==> src/rtl/dpram_pkg.sv <==
// Shared definitions for initiators of the 1024x16 true dual-port RAM:
// geometry, copy-engine state encoding and the range-overlap predicate.
package dpram_pkg;

    localparam int ADDR_W = 10;
    localparam int DATA_W = 16;
    localparam int DEPTH  = 1 << ADDR_W;

    typedef enum logic [1:0] {
        IDLE  = 2'd0,
        COPY  = 2'd1,
        FLUSH = 2'd2
    } state_e;

    // Both distances wrap modulo DEPTH, so ranges straddling the top of memory are caught.
    function automatic logic ranges_overlap(
        input logic [ADDR_W-1:0] src,
        input logic [ADDR_W-1:0] dst,
        input logic [ADDR_W-1:0] len
    );
        logic [ADDR_W-1:0] d_fwd;
        logic [ADDR_W-1:0] d_bwd;
        d_fwd = dst - src;
        d_bwd = src - dst;
        return (d_fwd < len) || (d_bwd < len);
    endfunction

endpackage

==> src/rtl/dpram_copy_dma_if.sv <==
// RAM-side bus of the copy engine: port A (read) and port B (write) of the dual-port RAM.
interface dpram_copy_dma_if;
    import dpram_pkg::*;

    logic [ADDR_W-1:0] addr_A;
    logic              en_A;
    logic [DATA_W-1:0] data_A;
    logic [DATA_W-1:0] out_A;
    logic [ADDR_W-1:0] addr_B;
    logic              en_B;
    logic [DATA_W-1:0] data_B;
    logic [DATA_W-1:0] out_B;

    modport master (
        output addr_A, en_A, data_A, addr_B, en_B, data_B,
        input  out_A, out_B
    );

    modport slave (
        input  addr_A, en_A, data_A, addr_B, en_B, data_B,
        output out_A, out_B
    );

endinterface

==> src/rtl/dpram_copy_dma.sv <==
// Block-copy engine: streams words from src via RAM port A to dst via port B,
// one word per cycle, with done/err pulses for completion and overlap rejection.
module dpram_copy_dma
    import dpram_pkg::*;
(
    input  logic              clk,
    input  logic              rst_n,
    input  logic              start,
    input  logic [ADDR_W-1:0] src,
    input  logic [ADDR_W-1:0] dst,
    input  logic [ADDR_W-1:0] len,
    output logic              busy,
    output logic              done,
    output logic              err,
    dpram_copy_dma_if.master  ram
);

    state_e            state_q;
    logic [ADDR_W-1:0] rd_cnt_q;
    logic [ADDR_W-1:0] rd_cnt_d;
    logic [ADDR_W-1:0] src_q;
    logic [ADDR_W-1:0] dst_q;
    logic [ADDR_W-1:0] last_q;
    logic [ADDR_W-1:0] addr_a_q;
    logic [ADDR_W-1:0] addr_b_q;
    logic              en_b_q;
    logic              busy_q;
    logic              done_q;
    logic              err_q;
    logic              unused_out_b;

    assign rd_cnt_d = rd_cnt_q + ADDR_W'(1);

    always_ff @(posedge clk or negedge rst_n) begin
        if (!rst_n) begin
            state_q  <= IDLE;
            rd_cnt_q <= '0;
            src_q    <= '0;
            dst_q    <= '0;
            last_q   <= '0;
            addr_a_q <= '0;
            addr_b_q <= '0;
            en_b_q   <= 1'b0;
            busy_q   <= 1'b0;
            done_q   <= 1'b0;
            err_q    <= 1'b0;
        end else begin
            done_q <= 1'b0;
            err_q  <= 1'b0;
            case (state_q)
                IDLE: begin
                    en_b_q <= 1'b0;
                    if (start) begin
                        if (len == '0) begin
                            done_q <= 1'b1;
                        end else if (ranges_overlap(src, dst, len)) begin
                            err_q <= 1'b1;
                        end else begin
                            src_q    <= src;
                            dst_q    <= dst;
                            last_q   <= len - ADDR_W'(1);
                            rd_cnt_q <= '0;
                            addr_a_q <= src;
                            busy_q   <= 1'b1;
                            state_q  <= COPY;
                        end
                    end
                end
                COPY: begin
                    // Word rd_cnt_q is on the read port now; its data arrives next
                    // cycle, exactly when this write address is presented.
                    en_b_q   <= 1'b1;
                    addr_b_q <= dst_q + rd_cnt_q;
                    if (rd_cnt_q == last_q) begin
                        state_q <= FLUSH;
                    end else begin
                        rd_cnt_q <= rd_cnt_d;
                        addr_a_q <= src_q + rd_cnt_d;
                    end
                end
                FLUSH: begin
                    en_b_q  <= 1'b0;
                    busy_q  <= 1'b0;
                    done_q  <= 1'b1;
                    state_q <= IDLE;
                end
                default: begin
                    en_b_q  <= 1'b0;
                    busy_q  <= 1'b0;
                    state_q <= IDLE;
                end
            endcase
        end
    end

    assign ram.addr_A = addr_a_q;
    assign ram.en_A   = 1'b0;
    assign ram.data_A = '0;
    assign ram.addr_B = addr_b_q;
    assign ram.en_B   = en_b_q;
    assign ram.data_B = ram.out_A;

    assign busy = busy_q;
    assign done = done_q;
    assign err  = err_q;

    assign unused_out_b = ^ram.out_B;

endmodule

==> src/flat_wrapper.sv <==
// flat-port wrapper written by rule: the top's interface ports become plain ports
module dpram_copy_dma_flat import dpram_pkg::*;
  (clk, rst_n, start, src, dst, len, busy, done, err, ram_addr_A, ram_en_A, ram_data_A, ram_addr_B, ram_en_B, ram_data_B, ram_out_A, ram_out_B);
  dpram_copy_dma_if ram_i ();
  input  logic clk;
  input  logic rst_n;
  input  logic start;
  input  logic [ADDR_W-1:0] src;
  input  logic [ADDR_W-1:0] dst;
  input  logic [ADDR_W-1:0] len;
  output logic busy;
  output logic done;
  output logic err;
  output wire logic [$bits(ram_i.addr_A)-1:0] ram_addr_A;
  output wire logic [$bits(ram_i.en_A)-1:0] ram_en_A;
  output wire logic [$bits(ram_i.data_A)-1:0] ram_data_A;
  output wire logic [$bits(ram_i.addr_B)-1:0] ram_addr_B;
  output wire logic [$bits(ram_i.en_B)-1:0] ram_en_B;
  output wire logic [$bits(ram_i.data_B)-1:0] ram_data_B;
  input wire logic [$bits(ram_i.out_A)-1:0] ram_out_A;
  input wire logic [$bits(ram_i.out_B)-1:0] ram_out_B;
  assign ram_addr_A = ram_i.addr_A;
  assign ram_en_A = ram_i.en_A;
  assign ram_data_A = ram_i.data_A;
  assign ram_addr_B = ram_i.addr_B;
  assign ram_en_B = ram_i.en_B;
  assign ram_data_B = ram_i.data_B;
  assign ram_i.out_A = ram_out_A;
  assign ram_i.out_B = ram_out_B;
  dpram_copy_dma u_core (.clk(clk), .rst_n(rst_n), .start(start), .src(src), .dst(dst), .len(len), .busy(busy), .done(done), .err(err), .ram(ram_i));
endmodule
==> config.mk <==
export PLATFORM = asap7
export DESIGN_NAME = dpram_copy_dma_flat
export DESIGN_NICKNAME = d
export VERILOG_FILES = /design/src/rtl/dpram_pkg.sv /design/src/rtl/dpram_copy_dma_if.sv /design/src/rtl/dpram_copy_dma.sv /design/src/flat_wrapper.sv
export SDC_FILE = /design/constraint.sdc
export NUM_CORES = 1
export LEC_CHECK = 0
export ABC_CLOCK_PERIOD_IN_PS = 900
export BUFFER_PORTS_ARGS = -buffer_cell BUFx4_ASAP7_75t_R
export CAP_MARGIN = 15
export CELL_PAD_IN_SITES_DETAIL_PLACEMENT = 2
export CELL_PAD_IN_SITES_GLOBAL_PLACEMENT = 2
export CORE_ASPECT_RATIO = 0.7
export CORE_MARGIN = 1
export CORE_UTILIZATION = 35
export CORNER = TC
export CTS_CLUSTER_SIZE = 14
export DETAILED_ROUTE_END_ITERATION = 8
export PLACE_DENSITY_LB_ADDON = 0.15
export SKIP_CTS_REPAIR_TIMING = 1
export SYNTH_ARGS = -nofsm -noshare
export SYNTH_HDL_FRONTEND = slang
export SYNTH_SLANG_ARGS = --single-unit
==> constraint.sdc <==
# times in ps, capacitances in fF
create_clock -name clk -period 900 [get_ports clk]
set_input_delay 90 -clock clk [delete_from_list [all_inputs] [get_ports clk]]
set_output_delay 90 -clock clk [all_outputs]
set_load 2 [all_outputs]
# After elaboration in Yosys (flattened, before gate mapping)
# Index checks and enable logic that the tools add are counted.
[word_totals]
latchBits = 0
output_inout_bits = 57
rom_bits = 0
memories = 0
ramBits = 0
wordCells = 65
regBits = 66
[op_classes]
bitwise_logic = 3
eq_ne = 8
reduce_logical = 8
mux = 27
n_mul = 0
magnitude_cmp = 2
shift = 0
div_mod_pow = 0
n_addsub = 6
[op_table]
columns = ["operator", "count"]
rows = [
  ["10-bit two-way mux", 8],
  ["10-bit case mux with 2 select lines", 2],
  ["10-bit adder", 2],
  ["10-bit < comparator", 2],
  ["10-bit subtractor", 2],
  ["4-bit AND reduction", 3],
  ["10-bit by 1-bit adder with 10-bit output (second input constant)", 1],
  ["10-bit equality test", 1],
  ["10-bit zero test", 1],
  ["1-bit two-way mux", 10],
  ["10-bit by 1-bit subtractor with 10-bit output (second input constant)", 1],
  ["2-bit two-way mux", 4],
  ["2-bit inequality test (second input constant)", 4],
  ["5-bit AND reduction", 1],
  ["1-bit case mux with 2 select lines", 2],
  ["2-bit case mux with 2 select lines", 1],
  ["1-bit inverter", 3],
  ["2-bit by 1-bit equality test with 1-bit output (second input constant)", 1],
  ["2-bit equality test (second input constant)", 1],
  ["2-bit zero test", 1],
  ["2-bit by 1-bit inequality test with 1-bit output (second input constant)", 1],
  ["2-bit nonzero test", 1],
  ["1-bit logical OR", 1],
]

# Depth between registers and ports, before layout
# Gate-level depths: netlist (run 1).
[logic_depth]
depth_word = 7
mapped_depth = 16

# Worst setup path before layout (run 1)
# OpenSTA, ideal clock, no wires.
[synth_timing]
path_type = "in2reg"
start = "in src[0]"
end = "reg u_core.rd_cnt_q[9]"
setup_ps = 26.4
path_buffers = 2
stages = 16
path_slack_ps = 368.0
arrival_ps = 505.6
required_ps = 873.6
path_cell_list = "BUFx2 -> INVx1 -> NAND2x1 -> FAx1 -> OR2x2 -> AO221x1 -> NAND3x1 -> AND3x1 -> AO211x2 -> OA211x2 -> OA31x2 -> OAI21x1 -> AND3x4 -> BUFx2 -> OR3x1 -> OAI21x1"
[synth_via]
elab_chain_len = 5
elab_cells_between_ends = 7
[synth_lines]
columns = ["item", "line", "source"]
rows = [
  ["from (decl)", "flat_wrapper.sv:8", "input logic [ADDR_W-1:0] src;"],
  ["10-bit subtractor, on equally long branches", "dpram_pkg.sv:23, dpram_pkg.sv:24", ""],
  ["10-bit < comparator", "dpram_pkg.sv:25", "return (d_fwd < len) || (d_bwd < len);"],
  ["1-bit logical OR (*)", "dpram_pkg.sv:25", ""],
  ["2-bit inequality test (no source line) (*)", "--", ""],
  ["5-bit AND reduction (no source line) (*)", "--", ""],
  ["to (signal assigned)", "dpram_copy_dma.sv:77", "rd_cnt_q <= rd_cnt_d;"],
  ["to (decl)", "dpram_copy_dma.sv:19", "logic [ADDR_W-1:0] rd_cnt_q;"],
]
# Mark *: on every way between the ends. The rest lies on a longest branch, timed or not.
# A chain may end at the register's enable or synchronous reset.

# Worst setup path in the final report (run 1)
[layout_timing]
start = "in src[0]"
end = "reg u_core.rd_cnt_q[8]"
# The elaborated chain is that of the path after synthesis.

==> results of run 1 <==
## worst paths after layout
| kind | to | cells past startpoint |
|---|---|---|
| max | u_core.rd_cnt_q[8] | 15 |
| min | u_core.ram.addr_B[1] | 1 |
| max reg2reg | u_core.rd_cnt_q[7] | 6 |
| min reg2reg | u_core.ram.addr_A[6] | 1 |
| max in group asynchronous | u_core.dst_q[9] | 1 |
| min in group clk | u_core.dst_q[9] | 3 |
## worst max-delay path, delay by kind of cell
| kind | cells | cell delay, ps |
|---|---|---|
| simple gates | 6 | 259 |
| compound gates | 6 | 207 |
| buf+inv | 2 | 42 |
| fa+ha+maj | 1 | 29 |
## state kept, by name, summed over array words and instances (netlist names)
| register | flops |
|---|---|
| u_core.state_q | 2 |
| u_core.ram.en_B | 1 |
| u_core.dst_q | 10 |
| u_core.rd_cnt_q | 10 |
| u_core.err | 1 |
| u_core.src_q | 10 |
| u_core.done | 1 |
| u_core.last_q | 10 |
| u_core.busy | 1 |
| u_core.ram.addr_B | 10 |
| u_core.ram.addr_A | 10 |
## logic make-up (layout without fill, tap and decap cells)
logic type,Yosys count,count (layout),synth area share (%)
compound gates,153,153,22.5
simple gates,147,147,16.9
buf+inv,132,148,9.52
flops,66,66,31.4
xor+xnor,63,63,12.8
fa+ha+maj,37,37,6.82
other cells,2,83,0.110
## layout by cell type (no fill, tap or decap), types with 3 or more instances in the layout
| cell type | netlist | routed |
|---|---|---|
| INVx1 | 76 | 76 |
| DFFASRHQNx1 | 66 | 66 |
| TIEHIx1 | 1 | 66 |
| BUFx4 | 0 | 65 |
| AND2x2 | 45 | 45 |
| AO21x1 | 37 | 37 |
| XNOR2x2 | 32 | 32 |
| OA21x2 | 32 | 32 |
| MAJx2 | 29 | 29 |
| XOR2x2 | 26 | 26 |
| NAND2x1 | 25 | 25 |
| AOI21x1 | 23 | 23 |
| OR3x1 | 22 | 22 |
| AND3x1 | 19 | 19 |
| OAI21x1 | 19 | 19 |
| TIELOx1 | 1 | 17 |
| OR2x2 | 13 | 13 |
| AO221x1 | 10 | 10 |
| FAx1 | 8 | 8 |
| NOR2x1 | 7 | 7 |
| AO22x1 | 5 | 5 |
| AND4x1 | 5 | 5 |
| OA211x2 | 5 | 5 |
| XNOR2x1 | 4 | 4 |
| AO31x2 | 4 | 4 |
| AOI221x1 | 3 | 3 |
| AO32x1 | 3 | 3 |
| AO21x2 | 3 | 3 |
| AOI211x1 | 3 | 3 |
| OR4x1 | 3 | 3 |
## routing by layer
metal,up-vias,wire length (um),GRT usage (%)
M1,2054,-,-
M2,3216,842,19.4
M3,190,888,15.6
M4,67,102,2.31
M5,10,55,1.85
M6,0,0,0.107
M7,-,0,0
## where the power goes
part	leakage [nW]	total (mW)	switching, mW	internal, mW
Combinational	50.6	0.361	0.157	0.203
Sequential	11.8	0.180	0.0357	0.144
Clock	2.14	0.0643	0.0309	0.0335
Total	64.5	0.605	0.224	0.381
## metrics by stage
step                      util (%)  area (um^2)  hold slack [ps]
final                         40.0         89.2             46.9
after global placement        39.2         87.5             58.7
after CTS                     40.0         89.2             51.3
after detailed placement      39.2         87.5             58.6
after floorplan                  -         83.3             56.0
after global routing          40.0         89.2             45.5
## area by class of cell
class                      count  area, um^2
multi-input combinational    400        47.0
clock buffer                  14        1.65
tie                           83        3.63
clock inverter                 1      0.0729
tap                           92        2.68
inverter                      76        3.32
timing repair buffer          57        5.80
fill                        1423         134
sequential                    66        25.0
==> impl_metrics.env, run 1 <==
export IMPL_status="completed"
export IMPL_drv_slew=0
export IMPL_cpMaxStageDelayCell="NOR2x2"
export IMPL_cts_sinks=66
export IMPL_yosysMostFrequentCell="INVx1"
export IMPL_dr_pass1_iters=4
export IMPL_routed_wl_mm=1.89
export IMPL_final_cell_count_no_fill=789
export IMPL_crit_chain="BUFx4, INVx1, NAND2x1, FAx1, OR2x2, AO221x1, AO21x1, AND3x1, OR3x1, AO22x1, OA31x2, OAI21x1, AND3x4, NOR2x2, AO32x1"
export IMPL_drc=0
export IMPL_rows=46
export IMPL_hold_viol_final=0
export IMPL_grt_pass1_vias=5558
export IMPL_drv_cap=0
export IMPL_cts_htree_levels=3
export IMPL_tightest_slew_ps=190
export IMPL_end_kind="flop"
export IMPL_ys_seq_area_share_pct=31.4
export IMPL_fin_skew_ps=4.23
export IMPL_ys_warnings_count=1
export IMPL_drtIter0Drc=87
export IMPL_wl_per_cell_um=2.40
export IMPL_p_per_area_nw_per_um2=6780
export IMPL_cts_max_path_buffers=2
export IMPL_regToRegStartpoint="u_core.state_q[1]"
export IMPL_synth_cell_types=45
export IMPL_synth_cells=600
export IMPL_dp_cells=774
export IMPL_worstPathRequired_ps=957
export IMPL_insertion_delay_ps=64
export IMPL_worstSetupPathType="in2reg"
export IMPL_die_h_um=14.6
export IMPL_min_path_type="in2async"
export IMPL_cts_root_buffer="BUFx4"
export IMPL_synth_top_area_share_pct=31.4
export IMPL_setup_viol=0
export IMPL_slew_headroom_pct=40.5
export IMPL_finalWeightedCongestion=0.572
export IMPL_grt_max_degree=67
export IMPL_fin_crit_ps=604
export IMPL_numCtsBuffers=9
export IMPL_nNetsFinal=766
export IMPL_power_uw=605
export IMPL_synthArstFlopShare_pct=100
export IMPL_fmax_ghz=1.66
export IMPL_track_usage_pct=8.06
export IMPL_vias_per_cell=7.02
export IMPL_die_w_um=20.0
export IMPL_critPathLaunch="src[0]"
export IMPL_tns_ps=0
export IMPL_diodes=0
export IMPL_tritoncts="done"
export IMPL_via_count=5537
export IMPL_grt_pass1_wl_mm=2.96
export IMPL_synthTopCellsByArea="DFFASRHQNx1, XNOR2x2, XOR2x2, AND2x2, MAJx2"
export IMPL_grt_overflow=0
export IMPL_clk_pin_slew_ps=21
export IMPL_reg2reg_slack_ps=367
export IMPL_fin_crit_sh_pct=67.1
export IMPL_synth_top_area_cell="DFFASRHQNx1"
export IMPL_critPathArrivalTime_ps=661
export IMPL_dpl_hpwl_mm=1.45
export IMPL_synthTopCellsByCount="INVx1, DFFASRHQNx1, BUFx2"
export IMPL_fp_coreArea_um2=223
export IMPL_synth_area_per_cell_um2=0.133
export IMPL_drive_above_1_share_pct=39.0
export IMPL_rsz0062_at_grt="no"
export IMPL_place_ws_ps=241
export IMPL_critPathLaunchType="primary input"
export IMPL_die_area_um2=293
export IMPL_cpPeakStageDelay_ps=82
export IMPL_syn_area_um2=79.8
export IMPL_fin_ws_ps=296
export IMPL_initial_core_util_pct=35.7
export IMPL_io_pins=122
export IMPL_cellLeakagePower_nw=64.5
export IMPL_synth_seq_cells=66
export IMPL_io_buffer_count=56
export IMPL_cp_max_fo=51
export IMPL_areaGrowthSynthToFinish_pct=11.9
export IMPL_ys_flop_type="DFFASRHQNx1"
export IMPL_postRouteAntennaNets=0
export IMPL_ir_drop_mv=1.31
Note: power is estimated with default switching activity, not from simulation.
==> run 2, diff against run 1 <==
- ABC_CLOCK_PERIOD_IN_PS: 900 -> 598
- clock period: 900 -> 598 ps (I/O delays scaled with it)
==> impl_metrics.env, run 2 (same netlist as run 1, synthesis figures left out) <==
export IMPL_vias_per_cell=7.04
export IMPL_fmax_ghz=2.01
export IMPL_grt_overflow=0
export IMPL_p_clk_share_pct=10.9
export IMPL_cts_root_buffer="BUFx4"
export IMPL_nNetsFinal=773
export IMPL_combPwrFrac_pct=59.6
export IMPL_cell_internal_pwr_uw=576
export IMPL_layout_commonest_cell="INVx1"
export IMPL_drc=0
export IMPL_grt_max_degree=67
export IMPL_worstPathRequired_ps=643
export IMPL_fin_crit_sh_pct=83.2
export IMPL_end_kind="flop"
export IMPL_critPathLaunchType="flop"
export IMPL_die_w_um=20.0
export IMPL_tightest_slew_ps=192
export IMPL_drive_above_1_share_pct=39.7
export IMPL_dr_pass1_iters=4
export IMPL_fin_crit_ps=498
export IMPL_cts_max_path_buffers=2
export IMPL_rr_worst_depth=13
export IMPL_track_usage_pct=7.96
export IMPL_initial_core_util_pct=35.7
export IMPL_drv_slew=0
export IMPL_utilization_pct=40.3
export IMPL_critPathArrivalTime_ps=543
export IMPL_status="completed"
export IMPL_diodes=0
export IMPL_rsz0062_at_grt="no"
export IMPL_die_h_um=14.6
export IMPL_dpl_hpwl_mm=1.49
export IMPL_grt_pass1_vias=5476
export IMPL_postRouteAntennaNets=0
export IMPL_grt_pass1_wl_mm=2.94
export IMPL_rows=46
export IMPL_insertion_delay_ps=63
export IMPL_fin_skew_ps=4.53
export IMPL_nFillCells=1340
export IMPL_io_pins=122
export IMPL_via_count=5609
export IMPL_p_per_area_nw_per_um2=10200
export IMPL_final_cell_area_um2=90.1
export IMPL_clk_pin_slew_ps=23
export IMPL_cts_htree_levels=3
export IMPL_layout_common_cells="INVx1, DFFASRHQNx1, TIEHIx1"
export IMPL_cp_max_fo=9
export IMPL_setup_viol=0
export IMPL_areaGrowthSynthToFinish_pct=13.0
export IMPL_dpl_cell_area_um2=88.3
export IMPL_fp_coreArea_um2=223
export IMPL_seq_power_share_pct=29.5
export IMPL_p_sw_uw=343
export IMPL_cts_sinks=66
export IMPL_slew_headroom_pct=39.9
export IMPL_die_area_um2=293
export IMPL_dp_cells=781
export IMPL_finalWeightedCongestion=0.565
export IMPL_cellLeakagePower_nw=66.5
export IMPL_worstSetupPathType="reg2reg"
export IMPL_min_path_type="in2async"
export IMPL_numCtsBuffers=9
export IMPL_drv_cap=0
export IMPL_swShare_pct=37.3
export IMPL_wl_per_cell_um=2.40
export IMPL_ir_drop_mv=2.18
export IMPL_tritoncts="done"
export IMPL_final_cell_count_no_fill=797
export IMPL_routed_wl_mm=1.91
export IMPL_power_uw=919
export IMPL_io_buffer_count=56
export IMPL_drtIter0Drc=126
export IMPL_hold_viol_final=0
export IMPL_tns_ps=0
run 2: worst paths after layout:
| path | from | endpoint | slack, ps |
|---|---|---|---|
| max in group asynchronous | rst_n | u_core.src_q[5] | 527 |
| hold reg to reg | u_core.ram.addr_A[6] | u_core.ram.addr_A[6] | 59 |
| setup reg to reg | u_core.rd_cnt_q[0] | u_core.ram.addr_A[9] | 100 |
| min in group clk | dst[9] | u_core.dst_q[9] | 25 |
| setup / recovery | u_core.rd_cnt_q[0] | u_core.ram.addr_A[9] | 100 |
| hold / removal | rst_n | u_core.ram.en_B | 14 |
run 2: final cells by class:
| cell class | instances | area [um^2] | area share (%) |
|---|---|---|---|
| Timing Repair Buffer | 64 | 6.59 | 7.31 |
| Clock inverter | 3 | 0.233 | 0.259 |
| Inverter | 76 | 3.32 | 3.69 |
| Clock buffer | 13 | 1.57 | 1.75 |
| Multi-Input combinational cell | 400 | 47.0 | 52.2 |
| Sequential cell | 66 | 25.0 | 27.8 |
| Tap cell | 92 | 2.68 | 2.98 |
| Tie cell | 83 | 3.63 | 4.03 |
run 2: metrics by stage:
stage	hold WS, ps	setup slack [ps]
floorplan	38.6	96.2
global placement	58.9	48.0
detailed placement	59.1	43.2
CTS	22.8	98.1
global route	16.4	83.3
finish	13.8	100
run 2: worst max-delay path: stages (launching register included):
cell and delay (ps):
DFFASRHQNx1 97, INVx1 42, AO21x1 32, AND2x2 23
FAx1 42, MAJx2 40, MAJx2 28, AO221x1 31
AND2x2 24, AND4x1 30, OR4x1 20, XNOR2x2 35
AO21x1 21, OAI21x1 13
run 2: power groups by stage:
stage                     Clock (mW)  Combinational (mW)  Sequential (mW)
final                         0.0999               0.548            0.272
after global placement             0               0.544            0.275
after CTS                      0.101               0.552            0.273
after floorplan                    0               0.464            0.263
after global routing           0.106               0.575            0.277
after detailed placement           0               0.550            0.277
run 2: metal layers:
metal	wire, um	track usage [%]	vias to the layer above
M7	0	0	-
M6	0	0.107	0
M5	51	1.46	10
M4	102	2.09	60
M3	900	15.8	209
M2	858	19.3	3261
M1	-	-	2069
==> run 3, diff against run 2 <==
- ABC_AREA: default -> 1
- ABC_CLOCK_PERIOD_IN_PS: 598 -> 460
- clock period: 598 -> 460 ps (I/O delays scaled with it)
==> impl_metrics.env, run 3 <==
export IMPL_status="completed"
export IMPL_track_usage_pct=8.29
export IMPL_syn_area_um2=94.9
export IMPL_ir_drop_mv=1.10
export IMPL_yosysMostFrequentCell="NAND2x1"
export IMPL_dr_pass1_iters=3
export IMPL_grt_pass1_vias=6770
export IMPL_io_buffer_count=56
export IMPL_hold_slack_ps=8.45
export IMPL_tightest_slew_ps=184
export IMPL_synth_cell_types=41
export IMPL_cellLeakagePower_nw=94.8
export IMPL_synth_top_area_cell="DFFASRHQNx1"
export IMPL_tritoncts="done"
export IMPL_worstSetupPathType="reg2reg"
export IMPL_final_cell_count_no_fill=1021
export IMPL_hold_viol_final=0
export IMPL_synth_area_per_cell_um2=0.122
export IMPL_worstPathRequired_ps=505
export IMPL_dp_cells=1005
export IMPL_diodes=0
export IMPL_vias_per_cell=6.62
export IMPL_drtIter0Drc=121
export IMPL_slew_headroom_pct=42.5
export IMPL_fin_crit_ps=432
export IMPL_ys_seq_area_share_pct=26.4
export IMPL_synthArstFlopShare_pct=100
export IMPL_reg2reg_slack_ps=28
export IMPL_grt_pass1_wl_mm=3.57
export IMPL_drc=0
export IMPL_synth_top_area_share_pct=26.4
export IMPL_fin_skew_ps=5.30
export IMPL_die_area_um2=342
export IMPL_numCtsBuffers=9
export IMPL_grt_max_degree=67
export IMPL_setup_viol=0
export IMPL_grt_overflow=0
export IMPL_critPathArrivalTime_ps=476
export IMPL_cts_htree_levels=3
export IMPL_rows=50
export IMPL_ys_warnings_count=1
export IMPL_areaGrowthSynthToFinish_pct=14.7
export IMPL_synthTopCellsByArea="DFFASRHQNx1, OAI21x1, NAND2x1, NOR2x1, AOI21x1"
export IMPL_postRouteAntennaNets=0
export IMPL_worst_r2r_endpoint="u_core.ram.addr_B[9]"
export IMPL_drv_slew=0
export IMPL_die_h_um=15.8
export IMPL_cp_max_fo=4
export IMPL_fin_crit_sh_pct=93.8
export IMPL_cts_sinks=66
export IMPL_routed_wl_mm=2.28
export IMPL_clk_pin_slew_ps=21
export IMPL_min_path_type="in2async"
export IMPL_ys_flop_type="DFFASRHQNx1"
export IMPL_nNetsFinal=990
export IMPL_initial_core_util_pct=35.9
export IMPL_end_kind="flop"
export IMPL_fp_coreArea_um2=265
export IMPL_dpl_hpwl_mm=1.92
export IMPL_fmax_ghz=2.32
export IMPL_io_pins=122
export IMPL_power_uw=402
export IMPL_rr_worst_depth=15
export IMPL_drv_cap=0
export IMPL_finalWeightedCongestion=0.563
export IMPL_synthTopCellsByCount="NAND2x1, NOR2x1, INVx1"
export IMPL_wl_per_cell_um=2.23
export IMPL_p_per_area_nw_per_um2=3700
export IMPL_layout_commonest_cell="NAND2x1"
export IMPL_insertion_delay_ps=65
export IMPL_cts_max_path_buffers=2
export IMPL_layout_common_cells="NAND2x1, NOR2x1, INVx1"
export IMPL_cts_root_buffer="BUFx4"
export IMPL_synth_cells=780
export IMPL_via_count=6759
export IMPL_critPathLaunchType="flop"
export IMPL_die_w_um=21.7
export IMPL_rsz0062_at_grt="no"
export IMPL_drive_above_1_share_pct=23.8
export IMPL_synth_seq_cells=66
export IMPL_regToRegStartpoint="u_core.rd_cnt_q[1]"
## run 3: cell count changes after synthesis, moves of 26 or more
cell,previous run,this run
NOR2x1,7,108
NAND2x1,25,109
OAI21x1,19,97
AOI21x1,23,63
MAJx2,29,2
AND2x2,45,19
## run 3: area by class of cell
type,instances,area (um^2)
clock buffer,15,1.95
fill,1690,156
inverter,108,4.87
tap,100,2.92
timing repair buffer,104,10.6
tie,83,3.63
sequential,66,25.0
multi-input combinational,545,59.9
## run 3: logic make-up (layout without fill, tap and decap cells)
logic type / Yosys count / in the layout / share of synthesized area (%)
AOI/OAI and AO/OA: 208 / 208 / 25.3
xor gates and xnor gates: 49 / 49 / 8.31
adders and majority gates: 10 / 10 / 2.00
buffers and inverters: 167 / 227 / 10.4
DFF: 66 / 66 / 26.4
other: 2 / 83 / 0.0922
and+or+nand+nor: 278 / 278 / 27.4
## run 3: worst max path at each step
stage,start,end,cells after the start
finish,u_core.rd_cnt_q[1],u_core.ram.addr_B[9],15
global route,u_core.rd_cnt_q[1],u_core.ram.addr_B[9],15
CTS,u_core.rd_cnt_q[0],u_core.ram.addr_B[9],15
detailed placement,dst[2],u_core.src_q[2],18
global placement,dst[2],u_core.src_q[0],17
floorplan,dst[1],u_core.dst_q[0],16
## run 3: routing by layer
layer | track usage (%) | up-vias | routed length [um]
M4 | 2.07 | 75 | 122
M5 | 1.34 | 6 | 49
M6 | 0.0544 | 0 | 0
M3 | 16.0 | 214 | 1050
M1 | - | 2614 | -
M7 | 0 | - | 0
M2 | 20.9 | 3850 | 1060
## run 3: stage by stage
| step | worst slack [ps] | utilization (%) | setup TNS [ps] | area [um^2] |
|---|---|---|---|---|
| 2_1_floorplan | 13.2 | - | 0 | 98.4 |
| 3_3_place_gp | 0.594 | 40.3 | 0 | 107 |
| 3_5_place_dp | -5.41 | 40.3 | -49.4 | 107 |
| 4_1_cts | 10.3 | 41.1 | 0 | 109 |
| 5_1_grt | 6.21 | 41.1 | 0 | 109 |
| 6_report | 28.4 | 41.1 | 0 | 109 |
## run 3: critical path, cell delays in order (launching register included)
cell,delay (ps)
DFFASRHQNx1,79
INVx2,24
FAx1,30
INVx1,18
FAx1,23
INVx1,25
OA21x2,29
AO21x1,22
INVx1,14
NOR2x1,16
OR3x1,33
OAI21x1,14
NOR2x1,23
OAI22x1,17
XOR2x2,25
AO21x1,18
## run 3: power by group
part / leakage, nW / switching (mW) / internal, mW / total, mW
combinational: 80.8 / 0.0924 / 0.0534 / 0.146
sequential: 11.5 / 0 / 0.117 / 0.117
clock: 2.54 / 0.0600 / 0.0787 / 0.139
